`config.mk`:
```
export PLATFORM = ihp-sg13g2
export DESIGN_NAME = mem_data_arbiter
export DESIGN_NICKNAME = d
export VERILOG_FILES = /design/src/rtl/mem_data_arbiter_pkg.sv /design/src/rtl/mem_arb_rr2.sv /design/src/rtl/mem_data_arbiter.sv
export SDC_FILE = /design/constraint.sdc
export NUM_CORES = 1
export LEC_CHECK = 0
export BUFFER_PORTS_ARGS = -buffer_cell sg13g2_buf_2
export CAP_MARGIN = 30
export CORE_ASPECT_RATIO = 0.75
export CORE_MARGIN = 25
export CORE_UTILIZATION = 33
export CTS_CLUSTER_SIZE = 7
export DETAILED_ROUTE_END_ITERATION = 10
export GPL_TIMING_DRIVEN = 0
export MAX_ROUTING_LAYER = Metal4
export PLACE_DENSITY = 0.8
export SLEW_MARGIN = 40
export SYNTH_ARGS = -nofsm -noshare
export SYNTH_HDL_FRONTEND = slang
export SYNTH_SLANG_ARGS = --single-unit
export TNS_END_PERCENT = 20
```
`constraint.sdc`:
```
create_clock -name clk -period 1.1 [get_ports clk]
set_clock_uncertainty 0.05 [all_clocks]
set_input_delay 0.11 -clock clk [delete_from_list [all_inputs] [get_ports clk]]
set_output_delay 0.11 -clock clk [all_outputs]
set_load 0.02 [all_outputs]
```
`src/rtl/mem_data_arbiter_pkg.sv`:
```
// Shared definitions for the mem_data arbiter: bus widths, lock limit
// default, requester identifiers and small helpers.
package mem_data_arbiter_pkg;

    // Address width of mem_data (word addressed).
    localparam int MEM_WIDTH  = 10;
    // Data word width of mem_data.
    localparam int DATA_WIDTH = 16;
    // Default bound on consecutive granted cycles while a requester holds the lock.
    localparam int LOCK_MAX_DEFAULT = 16;

    // Identifies one of the two requesters; also used to remember the last winner.
    typedef enum logic {
        SIDE_A = 1'b0,
        SIDE_B = 1'b1
    } side_e;

    // Request bundle from one requester, captured as a unit for routing.
    typedef struct packed {
        logic                  req;
        logic                  we;
        logic                  lock;
        logic [MEM_WIDTH-1:0]  addr;
        logic [DATA_WIDTH-1:0] wdata;
    } mem_req_t;

    // The requester that is not 's'; round-robin favours this one on a tie.
    function automatic side_e side_other(input side_e s);
        return (s == SIDE_A) ? SIDE_B : SIDE_A;
    endfunction

    // Width needed to count up to and including 'max_val'.
    function automatic int cnt_width(input int max_val);
        int w;
        w = 1;
        while ((1 << w) <= max_val) begin
            w = w + 1;
        end
        return w;
    endfunction

endpackage

```
`src/rtl/mem_arb_rr2.sv`:
```
// Combinational two-way round-robin grant. A lone requester always wins;
// on a tie the requester that did not win last time is chosen.
import mem_data_arbiter_pkg::*;

module mem_arb_rr2 (
    input  logic  req_a_i,
    input  logic  req_b_i,
    input  side_e last_i,
    output logic  gnt_a_o,
    output logic  gnt_b_o
);

    side_e favoured;

    // Tie-break towards the side opposite the previous winner.
    always_comb begin
        favoured = side_other(last_i);
        gnt_a_o  = 1'b0;
        gnt_b_o  = 1'b0;
        if (req_a_i && req_b_i) begin
            gnt_a_o = (favoured == SIDE_A);
            gnt_b_o = (favoured == SIDE_B);
        end else begin
            gnt_a_o = req_a_i;
            gnt_b_o = req_b_i;
        end
    end

endmodule

```
`src/rtl/mem_data_arbiter.sv`:
```
// Shares the single-port mem_data between requester A (load/store unit)
// and requester B (I/O / DMA). Per-cycle round-robin, optional bus lock
// bounded to LOCK_MAX consecutive grants, and return of the 1-cycle read
// data to whichever side was granted the read.
import mem_data_arbiter_pkg::*;

module mem_data_arbiter #(
    // Maximum consecutive grants to a locked owner; must be at least 2.
    parameter int LOCK_MAX = LOCK_MAX_DEFAULT
) (
    input  logic                  clk,
    input  logic                  rst_n,

    input  logic                  a_req_i,
    input  logic                  a_we_i,
    input  logic                  a_lock_i,
    input  logic [MEM_WIDTH-1:0]  a_addr_i,
    input  logic [DATA_WIDTH-1:0] a_wdata_i,
    output logic                  a_gnt_o,
    output logic                  a_rvalid_o,
    output logic [DATA_WIDTH-1:0] a_rdata_o,

    input  logic                  b_req_i,
    input  logic                  b_we_i,
    input  logic                  b_lock_i,
    input  logic [MEM_WIDTH-1:0]  b_addr_i,
    input  logic [DATA_WIDTH-1:0] b_wdata_i,
    output logic                  b_gnt_o,
    output logic                  b_rvalid_o,
    output logic [DATA_WIDTH-1:0] b_rdata_o,

    output logic                  m_we_o,
    output logic [MEM_WIDTH-1:0]  m_addr_o,
    output logic [DATA_WIDTH-1:0] m_data_in_o,
    input  logic [DATA_WIDTH-1:0] m_data_out_i
);

    // Ownership states; legacy-style constants kept in this file.
    localparam logic [1:0] ST_IDLE  = 2'd0;
    localparam logic [1:0] ST_OWN_A = 2'd1;
    localparam logic [1:0] ST_OWN_B = 2'd2;

    localparam int               CNT_W   = cnt_width(LOCK_MAX);
    localparam logic [CNT_W-1:0] CNT_MAX = CNT_W'(LOCK_MAX);
    localparam logic [CNT_W-1:0] CNT_ONE = CNT_W'(1);

    logic [1:0]       state_q, state_d;
    side_e            last_q, last_d;
    logic [CNT_W-1:0] lock_cnt_q, lock_cnt_d;
    logic             a_rvalid_q, b_rvalid_q;

    mem_req_t         req_a, req_b;
    logic             arb_gnt_a, arb_gnt_b;
    logic             gnt_a, gnt_b;

    assign req_a = '{req: a_req_i, we: a_we_i, lock: a_lock_i, addr: a_addr_i, wdata: a_wdata_i};
    assign req_b = '{req: b_req_i, we: b_we_i, lock: b_lock_i, addr: b_addr_i, wdata: b_wdata_i};

    mem_arb_rr2 u_rr2 (
        .req_a_i (req_a.req),
        .req_b_i (req_b.req),
        .last_i  (last_q),
        .gnt_a_o (arb_gnt_a),
        .gnt_b_o (arb_gnt_b)
    );

    // Ownership FSM: decides this cycle's grant and the next state/lock count.
    always_comb begin
        state_d    = state_q;
        last_d     = last_q;
        lock_cnt_d = lock_cnt_q;
        gnt_a      = 1'b0;
        gnt_b      = 1'b0;
        case (state_q)
            ST_IDLE: begin
                gnt_a      = arb_gnt_a;
                gnt_b      = arb_gnt_b;
                lock_cnt_d = '0;
                if (arb_gnt_a) begin
                    last_d = SIDE_A;
                    if (req_a.lock) begin
                        state_d    = ST_OWN_A;
                        lock_cnt_d = CNT_ONE;
                    end
                end else if (arb_gnt_b) begin
                    last_d = SIDE_B;
                    if (req_b.lock) begin
                        state_d    = ST_OWN_B;
                        lock_cnt_d = CNT_ONE;
                    end
                end
            end
            ST_OWN_A: begin
                // Expiry is checked first so a locked owner cannot exceed the bound.
                if (lock_cnt_q == CNT_MAX) begin
                    state_d    = ST_IDLE;
                    lock_cnt_d = '0;
                    last_d     = SIDE_A;
                end else if (req_a.req) begin
                    gnt_a = 1'b1;
                    if (req_a.lock) begin
                        lock_cnt_d = lock_cnt_q + CNT_ONE;
                    end else begin
                        state_d    = ST_IDLE;
                        lock_cnt_d = '0;
                    end
                end else begin
                    state_d    = ST_IDLE;
                    lock_cnt_d = '0;
                end
            end
            ST_OWN_B: begin
                if (lock_cnt_q == CNT_MAX) begin
                    state_d    = ST_IDLE;
                    lock_cnt_d = '0;
                    last_d     = SIDE_B;
                end else if (req_b.req) begin
                    gnt_b = 1'b1;
                    if (req_b.lock) begin
                        lock_cnt_d = lock_cnt_q + CNT_ONE;
                    end else begin
                        state_d    = ST_IDLE;
                        lock_cnt_d = '0;
                    end
                end else begin
                    state_d    = ST_IDLE;
                    lock_cnt_d = '0;
                end
            end
            default: begin
                state_d    = ST_IDLE;
                lock_cnt_d = '0;
            end
        endcase
    end

    // Grants are suppressed while reset is asserted, since the FSM sits in
    // IDLE during reset and would otherwise grant a waiting requester.
    assign a_gnt_o = gnt_a & rst_n;
    assign b_gnt_o = gnt_b & rst_n;

    // Memory port routing: winner's address/data, A's when nobody is granted.
    assign m_we_o      = (a_gnt_o & req_a.we) | (b_gnt_o & req_b.we);
    assign m_addr_o    = b_gnt_o ? req_b.addr  : req_a.addr;
    assign m_data_in_o = b_gnt_o ? req_b.wdata : req_a.wdata;

    // FSM, last-winner and lock counter state.
    always_ff @(posedge clk or negedge rst_n) begin
        if (!rst_n) begin
            state_q    <= ST_IDLE;
            last_q     <= SIDE_B;
            lock_cnt_q <= '0;
        end else begin
            state_q    <= state_d;
            last_q     <= last_d;
            lock_cnt_q <= lock_cnt_d;
        end
    end

    // Read-data valid flags: one cycle after a read grant, matching mem_data latency.
    always_ff @(posedge clk or negedge rst_n) begin
        if (!rst_n) begin
            a_rvalid_q <= 1'b0;
            b_rvalid_q <= 1'b0;
        end else begin
            a_rvalid_q <= a_gnt_o & ~req_a.we;
            b_rvalid_q <= b_gnt_o & ~req_b.we;
        end
    end

    assign a_rvalid_o = a_rvalid_q;
    assign b_rvalid_o = b_rvalid_q;
    assign a_rdata_o  = m_data_out_i;
    assign b_rdata_o  = m_data_out_i;

endmodule

```
# Word-level counts from Yosys, hierarchy flattened
# Index checks and enable logic that the tools add are counted.
[word_totals]
regBits = 10
input_bits = 76
out_inout_bits = 63
word_cells = 68
[classes]
addsub = 1
n_eq_ne = 10
n_mux = 38
bitwise = 9
n_reduce_logical = 5
[op_table]
columns = ["cell", "count"]
rows = [
  ["5-bit 2-to-1 mux", 7],
  ["2-bit 2-to-1 mux", 10],
  ["16-bit 2-to-1 mux", 1],
  ["5-bit one-hot mux with 3 select lines", 1],
  ["1-bit 2-to-1 mux", 14],
  ["10-bit 2-to-1 mux", 1],
  ["3-bit inequality test, second input constant", 3],
  ["4-bit inequality test, second input constant", 2],
  ["1-bit AND", 6],
  ["2-bit one-hot mux with 3 select lines", 1],
  ["5-bit by 1-bit adder with 5-bit output, second input constant", 1],
  ["5-bit equality test, second input constant", 1],
  ["5-bit AND reduction", 1],
  ["2-bit inequality test, second input constant", 2],
  ["1-bit one-hot mux with 2 select lines", 2],
  ["4-bit AND reduction", 1],
  ["1-bit one-hot mux with 3 select lines", 1],
  ["3-bit nonzero test", 1],
  ["2-bit by 1-bit equality test with 1-bit output, second input constant", 1],
  ["2-bit equality test, second input constant", 1],
  ["2-bit zero test", 1],
  ["1-bit inverter", 2],
  ["1-bit logical AND", 1],
  ["1-bit OR", 1],
]

# Logic depth before layout (Yosys ltp)
# Gate-level depths: netlist of run 1.
[depth]
word_depth = 6
ltp_mapped = 7
mapped_depth_nobuf = 4

# By module
# Synthesis of run 1 repeated with hierarchy kept, for this count alone.
[hier_totals]
cells_unflattened = 133
area_unflattened_um2 = 1852.5
[modules_own_cells]
columns = ["mod", "instances", "cells_per_inst", "area_each_um2", "seq_area_each_um2"]
rows = [
  ["mem_data_arbiter", 1, 129, 1819.8, 489.9],
  ["mem_arb_rr2", 1, 4, 32.7, 0.0],
]

# Worst setup path after synthesis of run 1
# No wires, ideal clock.
[synth_path]
path_type = "register -> output"
from = "register lock_cnt_q[1]"
to = "output port m_addr_o[6]"
arrival_time_ps = 974
slack_ps = -34
path_stages_with_launch = 7
path_buffers = 2
cell_sequence = "dfrbpq_1 -> nor3_2 -> a21oi_2 -> o21ai_1 -> buf_8 -> buf_16 -> mux2_1"
[synth_via]
elab_chain_len = 5
[synth_lines]
columns = ["item", "line", "rtl"]
rows = [
  ["start, declared", "mem_data_arbiter.sv:49", "logic [CNT_W-1:0] lock_cnt_q, lock_cnt_d;"],
  ["start signal, assigned", "mem_data_arbiter.sv:156", "lock_cnt_q <= lock_cnt_d;"],
  ["5-bit equality test", "mem_data_arbiter.sv:113", "if (lock_cnt_q == CNT_MAX) begin"],
  ["1-bit 2-to-1 mux", "mem_data_arbiter.sv:113", ""],
  ["1-bit one-hot mux with 2 select lines", "mem_data_arbiter.sv:74", "case (state_q)"],
  ["1-bit AND", "mem_data_arbiter.sv:140", "assign b_gnt_o = gnt_b & rst_n;"],
  ["10-bit 2-to-1 mux", "mem_data_arbiter.sv:144", "assign m_addr_o = b_gnt_o ? req_b.addr : req_a.addr;"],
  ["end, declared", "mem_data_arbiter.sv:33", "output logic [MEM_WIDTH-1:0] m_addr_o,"],
]
# Every way passes these cells.

# Worst setup path in the final report of run 1
[layout_path]
from = "register lock_cnt_q[3]"
to = "output port m_data_in_o[5]"
[layout_via]
elab_chain_len = 5
[layout_lines]
columns = ["item", "line", "rtl"]
rows = [
  ["5-bit equality test", "mem_data_arbiter.sv:113", ""],
  ["1-bit 2-to-1 mux", "mem_data_arbiter.sv:113", ""],
  ["1-bit one-hot mux with 2 select lines", "mem_data_arbiter.sv:74", ""],
  ["1-bit AND", "mem_data_arbiter.sv:140", ""],
  ["16-bit 2-to-1 mux", "mem_data_arbiter.sv:145", "assign m_data_in_o = b_gnt_o ? req_b.wdata : req_a.wdata;"],
  ["end, declared", "mem_data_arbiter.sv:34", "output logic [DATA_WIDTH-1:0] m_data_in_o,"],
]
# Every way passes these cells.

==> results of run 1 <==
## power groups by stage
stage / clock [mW] / combinational (mW) / sequential [mW]
CTS: 0.195 / 0.912 / 0.585
detailed placement: 0 / 0.709 / 0.586
finish: 0.194 / 0.906 / 0.591
floorplan: 0 / 0.434 / 0.582
global route: 0.216 / 0.952 / 0.597
global placement: 0 / 0.688 / 0.585
## layer usage
metal   up-vias  share of wire [%]
Metal1      710                  -
Metal2      607                 62
Metal3       24                 37
Metal4        0                1.1
Metal5        -                  0
## final cells by class
| class | count | share of cell area, % |
|---|---|---|
| multi-input cells | 82 | 29.3 |
| flip-flops and latches | 10 | 13.9 |
| inverters | 3 | 0.499 |
| repair buffers | 143 | 45.4 |
| clock buffers | 4 | 1.40 |
| plain buffers | 35 | 9.54 |
## how the worst min path moves through the flow
| stage | from | to | slack, ps |
|---|---|---|---|
| after CTS | a_we_i | a_rvalid_o$_DFF_PN0_ | 5 |
| after global placement | a_we_i | a_rvalid_o$_DFF_PN0_ | 180 |
| after floorplan | a_we_i | a_rvalid_o$_DFF_PN0_ | 120 |
| after detailed placement | a_we_i | a_rvalid_o$_DFF_PN0_ | 190 |
| after global routing | a_we_i | a_rvalid_o$_DFF_PN0_ | 2 |
| final | a_we_i | a_rvalid_o$_DFF_PN0_ | 9 |
## Yosys cell counts (all sizes together)
library cell,n,share of area (%)
nor2b,4,2.1
nor2,8,3.1
nand2,7,2.7
buf,36,20
nand3b,1,0.67
inv,3,0.86
xnor2,1,0.77
a21oi,5,2.7
o21ai,8,3.8
a22oi,1,0.57
or2,1,0.48
and2,6,2.9
nand2b,4,1.9
a221oi,1,0.77
nand3,3,1.4
nor3,1,0.86
xor2,2,1.5
nor4,2,1.1
dfrbpq,10,26
mux2,26,26
or3,1,0.77
## stage by stage
stage / setup slack [ps] / util (%)
after floorplan: -19.7 / -
after global placement: -209 / 57.8
after detailed placement: -853 / 58.7
after CTS: -373 / 69.7
after global routing: -433 / 69.2
final: -362 / 69.2
## critical path, cell delays in order (launching register included)
cell and delay (ps):
dfrbpq_2 190, nor3_2 130, a21oi_2 80, o21ai_1 140, buf_8 120, buf_16 70
buf_16 70, buf_16 70, mux2_2 180, buf_8 90
## state kept, by name (all words and copies together) (netlist names)
signal	count
a_rvalid_o	1
b_rvalid_o	1
last_q	1
lock_cnt_q	5
state_q	2
## logic make-up after synthesis
group           count (synthesis)  synth area share (%)
compound gates                 15                  7.85
xor+xnor                        3                  2.30
buf+inv                        39                  20.4
flops                          10                  25.8
mux                            26                  25.6
simple gates                   38                  18.0
## repair_timing
item,4_1_cts,5_1_grt
setup buffers,17,2
gates resized for setup,46,2
pin swaps,5,1
hold buffers,0,0
endpoints found under the setup margin,32,35
gates cloned,0,0
==> impl_metrics.ini, run 1 <==
[grt]
gr-usage-metal3_pct = 9.54
grt_pass1_wl_um = 12100
antenna_found_initial = 0
grt.total_usage_pct = 9.76
grtUsagemetal4_pct = 0
gr-max-usage-layer = Metal2
overflow = 0
grt_pass1_vias = 1465
grtUsagemetal2_pct = 19.8
grt_max_degree = 9

[pwr]
p_int_mw = 1.21
p_comb_share_pct = 53.6
seqPwrFrac_pct = 34.9
power_mw = 1.69
powerDensity_mw_per_mm2 = 465
vdd_drop_max_mv = 6.06
p_sw_share_pct = 28.4
p_switching_uw = 480
clkPwrFrac_pct = 11.5
p_leak_nw = 145

[detailed_routing]
drt-metal2-wl_um = 5300
vias = 1341
drt_iter0_markers = 78
metal4WireLength_um = 93
firstDrtPassIters = 4
routed_wl_um = 8610
wl_metal3_um = 3220
ant_nets = 0
drt-vias-per-instance = 4.84
drcViolationCount = 0
wl_per_cell_um = 31.1

[placed_design]
place.port_buffers = 122
post-dp-hpwl_um = 7430
globalplace.congestion = 0.734
place_area_mm2 = 0.00308
dpl.cell_count = 259

[worst_setup_path]
crit_arrival_ps = 1300
cp-endpoint = m_data_in_o[5]
timing.rr.end = state_q[0]$_DFFE_PN0P_
worstPathMaxFanout = 8
critPathCaptureType = primary output
r2r_slack_ps = 30
path_class = reg2out
ff2ff_path_depth = 4
crit_required_ps = 940
startpoint = lock_cnt_q[3]$_DFF_PN0_
rr_startpoint = state_q[0]$_DFFE_PN0P_
start_kind = flip-flop

[cells_and_area]
multiInputGateArea_mm2 = 0.00106
final_cell_mix = buf_2 (105), buf_1 (48), mux2_2 (26)
final_common_cell = buf_2
stdcell_area_mm2 = 0.00363
syn_to_final_growth_pct = 91.7
n_antenna_cell = 0
nets = 354
fin_cells = 277
drive_above_1_share_pct = 63.5
seqCellArea_um2 = 504
fillCellCount = 243

[clocking]
cts_buffers = 3
clkTransAtPathRegs_ps = 40
clkSinkCount = 10
cts_tree = done
cts-root-buf = buf_4
cts_max_level = 1
clock_latency_ps = 170
clockBufferDepth = 2

[floorplanning]
well_tap_count = 0
start_util_pct = 36.1
core_area_mm2 = 0.00525
die_h_um = 116
rows = 16
die_x_um = 138
die_area_mm2 = 0.0159
io_pins = 139

[timing]
rsz0062_at_grt = yes
fin_ws_ps = -362
worstMarginPinSlew_ps = 371
fin_crit_sh_pct = 133
slew_headroom_pct = 85.2
fmax_mhz = 684
finalMaxSlewViolations = 0
tns_ps = -9480
hold_ws_ps = 8.50
setup_violations = 29
hold_viol_final = 0
timing.final.crit_period_ps = 1460
drv_fanout = 0

[synth]
yosysSeqAreaShare_pct = 25.8
syn_area_mm2 = 0.00190
synth-seq-cells = 10
syn-instance-count = 131
synth_cell_types = 26
syn-num-nets = 207
yosysWarnings = 1
syn_avg_cell_area_um2 = 14.5

[flow_run]
cap_violations = 0

[min_path]
hold_class = in2reg
whs_path_depth = 2

[run_status]
violations = negative setup slack
status = finished, violations left
No activity file was read; power rests on OpenSTA's default activity.
==> run 2, diff against run 1 <==
--- a/config.mk
+++ b/config.mk
@@ -5,7 +5,7 @@
 export SDC_FILE = /design/constraint.sdc
 export NUM_CORES = 1
 export LEC_CHECK = 0
-export BUFFER_PORTS_ARGS = -buffer_cell sg13g2_buf_2
+export BUFFER_PORTS_ARGS = -buffer_cell sg13g2_buf_4
 export CAP_MARGIN = 30
 export CORE_ASPECT_RATIO = 0.75
 export CORE_MARGIN = 25
==> run 2 against run 1 <==
  * The run still ends with negative setup slack unresolved
  * Sequential cell count is the same
  * Setup slack lost 61 ps
  * First-iteration DRC count grew 38%
  * Critical path depth is the same
  * Wire length grew 5.6%
  * Sequential power is essentially flat
  * Count of clock-buffer cells in the layout is the same
  * Largest power group unchanged
==> impl_metrics.ini, run 2 (same netlist as run 1, synthesis figures left out) <==
[detailed_routing]
vias = 1366
routed_wl_um = 9090
drt-vias-per-instance = 4.79
wl_per_cell_um = 31.9
drt_iter0_markers = 108
firstDrtPassIters = 4
drcViolationCount = 0
ant_nets = 0

[clocking]
cts-root-buf = buf_4
cts_buffers = 3
cts_hold_buffers = 0
clkTransAtPathRegs_ps = 40
cts_tree = done
clkSinkCount = 10
clock_latency_ps = 170
cts_max_level = 1
clockBufferDepth = 2

[cells_and_area]
seqCellArea_um2 = 503
multiInputGateArea_mm2 = 0.00108
final_cell_mix = buf_4 (122), buf_1 (53), mux2_2 (26)
final_common_cell = buf_4
nets = 362
syn_to_final_growth_pct = 119
biggestRegsByFlops = lock_cnt_q (5), state_q (2)
n_antenna_cell = 0
top_register = lock_cnt_q
drive_above_1_share_pct = 62.8
fillCellCount = 202
largest_reg_flops = 5

[timing]
hold_viol_final = 0
fmax_mhz = 656
finalMaxSlewViolations = 0
hold_ws_ps = 12.9
fin_crit_sh_pct = 139
setup_violations = 34
worstMarginPinSlew_ps = 321
fin_ws_ps = -424
timing.final.crit_period_ps = 1520
slew_headroom_pct = 87.2
drv_fanout = 0
rsz0062_at_grt = yes

[grt]
grt_pass1_vias = 1439
grt_max_degree = 9
grt_pass1_wl_um = 12500
antenna_found_initial = 0
overflow = 0
grt.total_usage_pct = 10.3

[pwr]
powerDensity_mw_per_mm2 = 420
p_leak_nw = 124
vdd_drop_max_mv = 7.03

[run_status]
status = finished, violations left
violations = negative setup slack

[floorplanning]
rows = 16
die_h_um = 116
io_pins = 139
die_area_mm2 = 0.0159
die_x_um = 138
start_util_pct = 36.1
core_area_mm2 = 0.00525
well_tap_count = 0

[placed_design]
place.port_buffers = 122
globalplace.congestion = 0.728
post-dp-hpwl_um = 7900
post-place-ws_ps = -886

[worst_setup_path]
slowest_stage = dfrbpq_2
path_class = reg2out
worstPathMaxFanout = 8
max_stage_delay_ps = 190
crit_required_ps = 940
crit_chain = nor3_2 > a21oi_2 > o21ai_1 > buf_8 > buf_16 > buf_16 > buf_16 > mux2_2 > buf_8
start_kind = flip-flop
critPathCaptureType = primary output
crit_path_frequent_cell = buf_16
crit_arrival_ps = 1360

[min_path]
hold_class = in2reg

[flow_run]
cap_violations = 0
[run 2: changes by cell type in the layout (fill, tap and decap cells not counted), moves of 5 or more]
cell,delta
buf_2,-101
buf_8,-13
buf_4,+117
buf_1,+5
[run 2: timing repair]
| item | 4_1_cts | 5_1_grt |
|---|---|---|
| gates cloned | 0 | 0 |
| gates resized for setup | 27 | 6 |
| setup endpoints to repair | 33 | 35 |
| pin swaps | 4 | 4 |
| setup buffers | 19 | 4 |
[run 2: through the flow]
stage	power (mW)	instance area, um2	TNS (ps)	std cells	utilization [%]
floorplan	1.02	1930	-345	131	-
global placement	1.41	3700	-4320	253	70.5
detailed placement	1.43	3750	-19350	259	71.3
CTS	1.72	4090	-9690	281	77.8
global route	1.83	4160	-14030	285	79.1
finish	1.75	4160	-11670	285	79.1
[run 2: worst paths after layout]
| kind | startpoint | endpoint | slack (ps) | cells past startpoint |
|---|---|---|---|---|
| min in group asynchronous | rst_n | state_q[1]$_DFFE_PN0P_ | 250 | 2 |
| max in group asynchronous | rst_n | lock_cnt_q[4]$_DFF_PN0_ | 670 | 2 |
| setup reg to reg | lock_cnt_q[2]$_DFF_PN0_ | last_q$_DFFE_PN1P_ | -90 | 10 |
| hold / removal | a_we_i | a_rvalid_o$_DFF_PN0_ | 10 | 2 |
| hold reg to reg | last_q$_DFFE_PN1P_ | last_q$_DFFE_PN1P_ | 270 | 2 |
| setup / recovery | lock_cnt_q[2]$_DFF_PN0_ | m_data_in_o[4] | -420 | 9 |
[run 2: power by group]
group | internal [mW] | switching [mW] | total (mW)
Combinational | 0.594 | 0.368 | 0.961
Sequential | 0.554 | 0.0344 | 0.589
Clock | 0.110 | 0.0874 | 0.198
[run 2: routing by layer]
| layer | wire [um] | vias up | GRT usage, % |
|---|---|---|---|
| Metal4 | 38 | 0 | 0 |
| Metal3 | 3420 | 13 | 10.1 |
| Metal1 | - | 731 | - |
| Metal2 | 5630 | 622 | 20.9 |
| Metal5 | 0 | - | - |
[run 2: area by class of cell]
type / count / share of cell area (%)
Timing Repair Buffer: 151 / 52.0
Multi-Input combinational cell: 82 / 25.9
Sequential cell: 10 / 12.1
Buffer: 35 / 8.34
Clock buffer: 4 / 1.22
Inverter: 3 / 0.393
[run 2: worst max-delay path, delay by kind of cell (launching register included)]
kind	cells	cell delay (ps)
flip-flops	1	190
multiplexers	1	180
AO/OA/AOI/OAI	2	260
AND/OR/NAND/NOR	1	130
buffers and inverters	5	430
==> run 3, diff against run 2 <==
--- a/config.mk
+++ b/config.mk
@@ -5,16 +5,17 @@
 export SDC_FILE = /design/constraint.sdc
 export NUM_CORES = 1
 export LEC_CHECK = 0
+export ABC_AREA = 1
 export BUFFER_PORTS_ARGS = -buffer_cell sg13g2_buf_4
 export CAP_MARGIN = 30
 export CORE_ASPECT_RATIO = 0.75
 export CORE_MARGIN = 25
-export CORE_UTILIZATION = 33
+export CORE_UTILIZATION = 34
 export CTS_CLUSTER_SIZE = 7
 export DETAILED_ROUTE_END_ITERATION = 10
 export GPL_TIMING_DRIVEN = 0
 export MAX_ROUTING_LAYER = Metal4
-export PLACE_DENSITY = 0.8
+export PLACE_DENSITY_LB_ADDON = 0.05
 export SLEW_MARGIN = 40
 export SYNTH_ARGS = -nofsm -noshare
 export SYNTH_HDL_FRONTEND = slang
==> run 3 against run 2 <==
  * Critical path type unchanged
  * Area after synthesis rose by 8.9%
  * Via count rose by 22%
  * Hold slack improved by 9.0 ps
  * Critical endpoint is now m_data_in_o[7]
  * Critical path depth rose by 3
  * Combinational power rose by 100%
  * Maximum frequency rose by 11%
  * Largest cell class unchanged
  * The flow still finishes with violations (negative setup slack)
  * Sequential power rose by 10%
==> impl_metrics.ini, run 3 <==
[flow_run]
cap_violations = 0

[cells_and_area]
nets = 424
seqCellArea_um2 = 501
final_common_cell = buf_4
syn_to_final_growth_pct = 117
fillCellCount = 254
fin_cells = 346
multiInputGateArea_mm2 = 0.00124
largest_reg_flops = 5
final_cell_mix = buf_4 (106), buf_1 (46), nand2_2 (39)
biggestRegsByFlops = lock_cnt_q (5), state_q (2)
n_antenna_cell = 0
top_register = lock_cnt_q
drive_above_1_share_pct = 55.2

[detailed_routing]
drcViolationCount = 0
ant_nets = 0
vias = 1662
firstDrtPassIters = 4
wl_per_cell_um = 28.3
drt_iter0_markers = 61
drt-vias-per-instance = 4.80
routed_wl_um = 9800

[grt]
grt_pass1_wl_um = 13700
overflow = 0
grt_pass1_vias = 1786
grt.total_usage_pct = 10.9
antenna_found_initial = 0
grt_max_degree = 9

[min_path]
min_to = a_rvalid_o$_DFF_PN0_
min-delay-start = a_we_i
whs_path_depth = 2
hold_class = in2reg

[worst_setup_path]
path_class = reg2out
start_kind = flip-flop
crit_arrival_ps = 1210
crit_chain = nor2_2 > nand3_1 > nand2_1 > nand2_2 > buf_8 > nand2_2 > buf_8 > buf_8 > buf_16 > nand2_2 > nand2_2 > buf_8
ff2ff_path_depth = 10
timing.rr.end = b_rvalid_o$_DFF_PN0_
rr_startpoint = lock_cnt_q[0]$_DFF_PN0_
worstPathMaxFanout = 8
max_stage_delay_ps = 190
r2r_slack_ps = 40
slowest_stage = dfrbpq_2
crit_required_ps = 940
critPathCaptureType = primary output

[timing]
fmax_mhz = 730
setup_violations = 29
finalMaxSlewViolations = 0
hold_viol_final = 0
tns_ps = -6700
drv_fanout = 0
fin_crit_sh_pct = 124
timing.final.crit_period_ps = 1370
rsz0062_at_grt = yes
worstMarginPinSlew_ps = 157
slew_headroom_pct = 93.7
fin_ws_ps = -269

[synth]
yosysMostFrequentCell = nand2_1
yosys.area.top_type = dfrbpq_1
ys.flop_type = dfrbpq_1
synth-seq-cells = 10
syn-instance-count = 199
yosysSeqAreaShare_pct = 23.7
synth_common_cells = nand2_1 (57), buf_1 (35), nand3_1 (31)
syn-num-nets = 275
ys_top_cells_by_area = dfrbpq_1 (24%), nand2_1 (20%), nand3_1 (14%), buf_1 (12%), nand2_2 (11%)
synth_cell_types = 18
synth_top_cell_area_share_pct = 23.7
syn_area_mm2 = 0.00206
syn_avg_cell_area_um2 = 10.4
yosysWarnings = 1

[placed_design]
place.port_buffers = 122
dpl.cell_count = 332
post-dp-hpwl_um = 8490
globalplace.congestion = 0.815

[clocking]
cts_buffers = 3
cts_tree = done
clkTransAtPathRegs_ps = 40
clkSinkCount = 10
cts_max_level = 1
clockBufferDepth = 2
cts-root-buf = buf_4
clock_latency_ps = 170

[floorplanning]
die_area_mm2 = 0.0164
die_h_um = 117
core_area_mm2 = 0.00574
start_util_pct = 36.0
io_pins = 139
die_x_um = 140
rows = 17
well_tap_count = 0

[pwr]
p_leak_nw = 135
powerDensity_mw_per_mm2 = 617
vdd_drop_max_mv = 6.91

[run_status]
violations = negative setup slack
status = finished, violations left
[run 3: cell count changes after synthesis, moves of 4 or more]
cell | previous run | this run
nand3_1 | 3 | 31
and2_1 | 6 | 0
mux2_1 | 18 | 0
o21ai_1 | 8 | 2
nand2_2 | 0 | 20
mux2_2 | 8 | 0
nand2_1 | 7 | 57
inv_1 | 3 | 13
nor3_1 | 0 | 4
nand2b_1 | 4 | 0
[run 3: kinds of logic after synthesis]
group                     Yosys count  share of synthesized area (%)
AOI/OAI and AO/OA                   4                           1.76
buffers and inverters              53                           19.9
DFF                                10                           23.7
and+or+nand+nor                   131                           53.9
xor gates and xnor gates            1                          0.703
[run 3: worst max-delay path, delay by kind of cell, from the launching register on]
family                 cells  cell delay [ps]
buffers and inverters      5              410
flip-flops                 1              190
AND/OR/NAND/NOR            7              430
[run 3: how the worst max path moves through the flow]
stage                             from  slack, ps              to
3_5_place_dp   lock_cnt_q[0]$_DFF_PN0_       -700     m_addr_o[8]
3_3_place_gp   lock_cnt_q[0]$_DFF_PN0_       -140  m_data_in_o[3]
6_report       lock_cnt_q[0]$_DFF_PN0_       -270  m_data_in_o[7]
5_1_grt        lock_cnt_q[0]$_DFF_PN0_       -390  m_data_in_o[4]
2_1_floorplan   state_q[1]$_DFFE_PN0P_         30     m_addr_o[6]
4_1_cts        lock_cnt_q[1]$_DFF_PN0_       -280     m_addr_o[0]
[run 3: per-stage QoR]
step / utilization (%) / cell area, um2 / setup slack [ps] / hold WS (ps) / total power [mW]
final: 78.0 / 4470 / -269 / 22.0 / 2.76
after global routing: 78.0 / 4470 / -390 / 12.1 / 2.94
after CTS: 76.4 / 4390 / -279 / 20.1 / 2.65
after detailed placement: 68.2 / 3920 / -700 / 195 / 2.07
after global placement: 66.9 / 3840 / -140 / 194 / 2.01
after floorplan: - / 2060 / 27.9 / 113 / 1.40
[run 3: final cells by class]
class | count | share of cell area [%]
Inverter | 14 | 1.74
Clock buffer | 3 | 0.974
Timing Repair Buffer | 145 | 50.9
Buffer | 38 | 7.42
Multi-Input combinational cell | 136 | 27.7
Sequential cell | 10 | 11.2
[run 3: power breakdown]
group          switching, mW  internal [mW]
combinational          0.893           1.04
clock                 0.0763         0.0999
sequential            0.0399          0.608
total                   1.01           1.75
[run 3: routing by layer]
| layer | vias to the layer above | share of wire (%) | wire length [um] | GRT usage (%) |
|---|---|---|---|---|
| Metal5 | - | 0 | 0 | - |
| Metal1 | 896 | - | - | - |
| Metal3 | 16 | 51 | 5050 | 14.7 |
| Metal2 | 750 | 47 | 4640 | 16.8 |
| Metal4 | 0 | 1.2 | 115 | 0.224 |
[run 3: what timing repair did]
item	CTS	global route
resized for setup	57	17
setup buffers	13	4
endpoints found under the setup margin	30	30
pin swaps	3	2
hold buffers	0	0
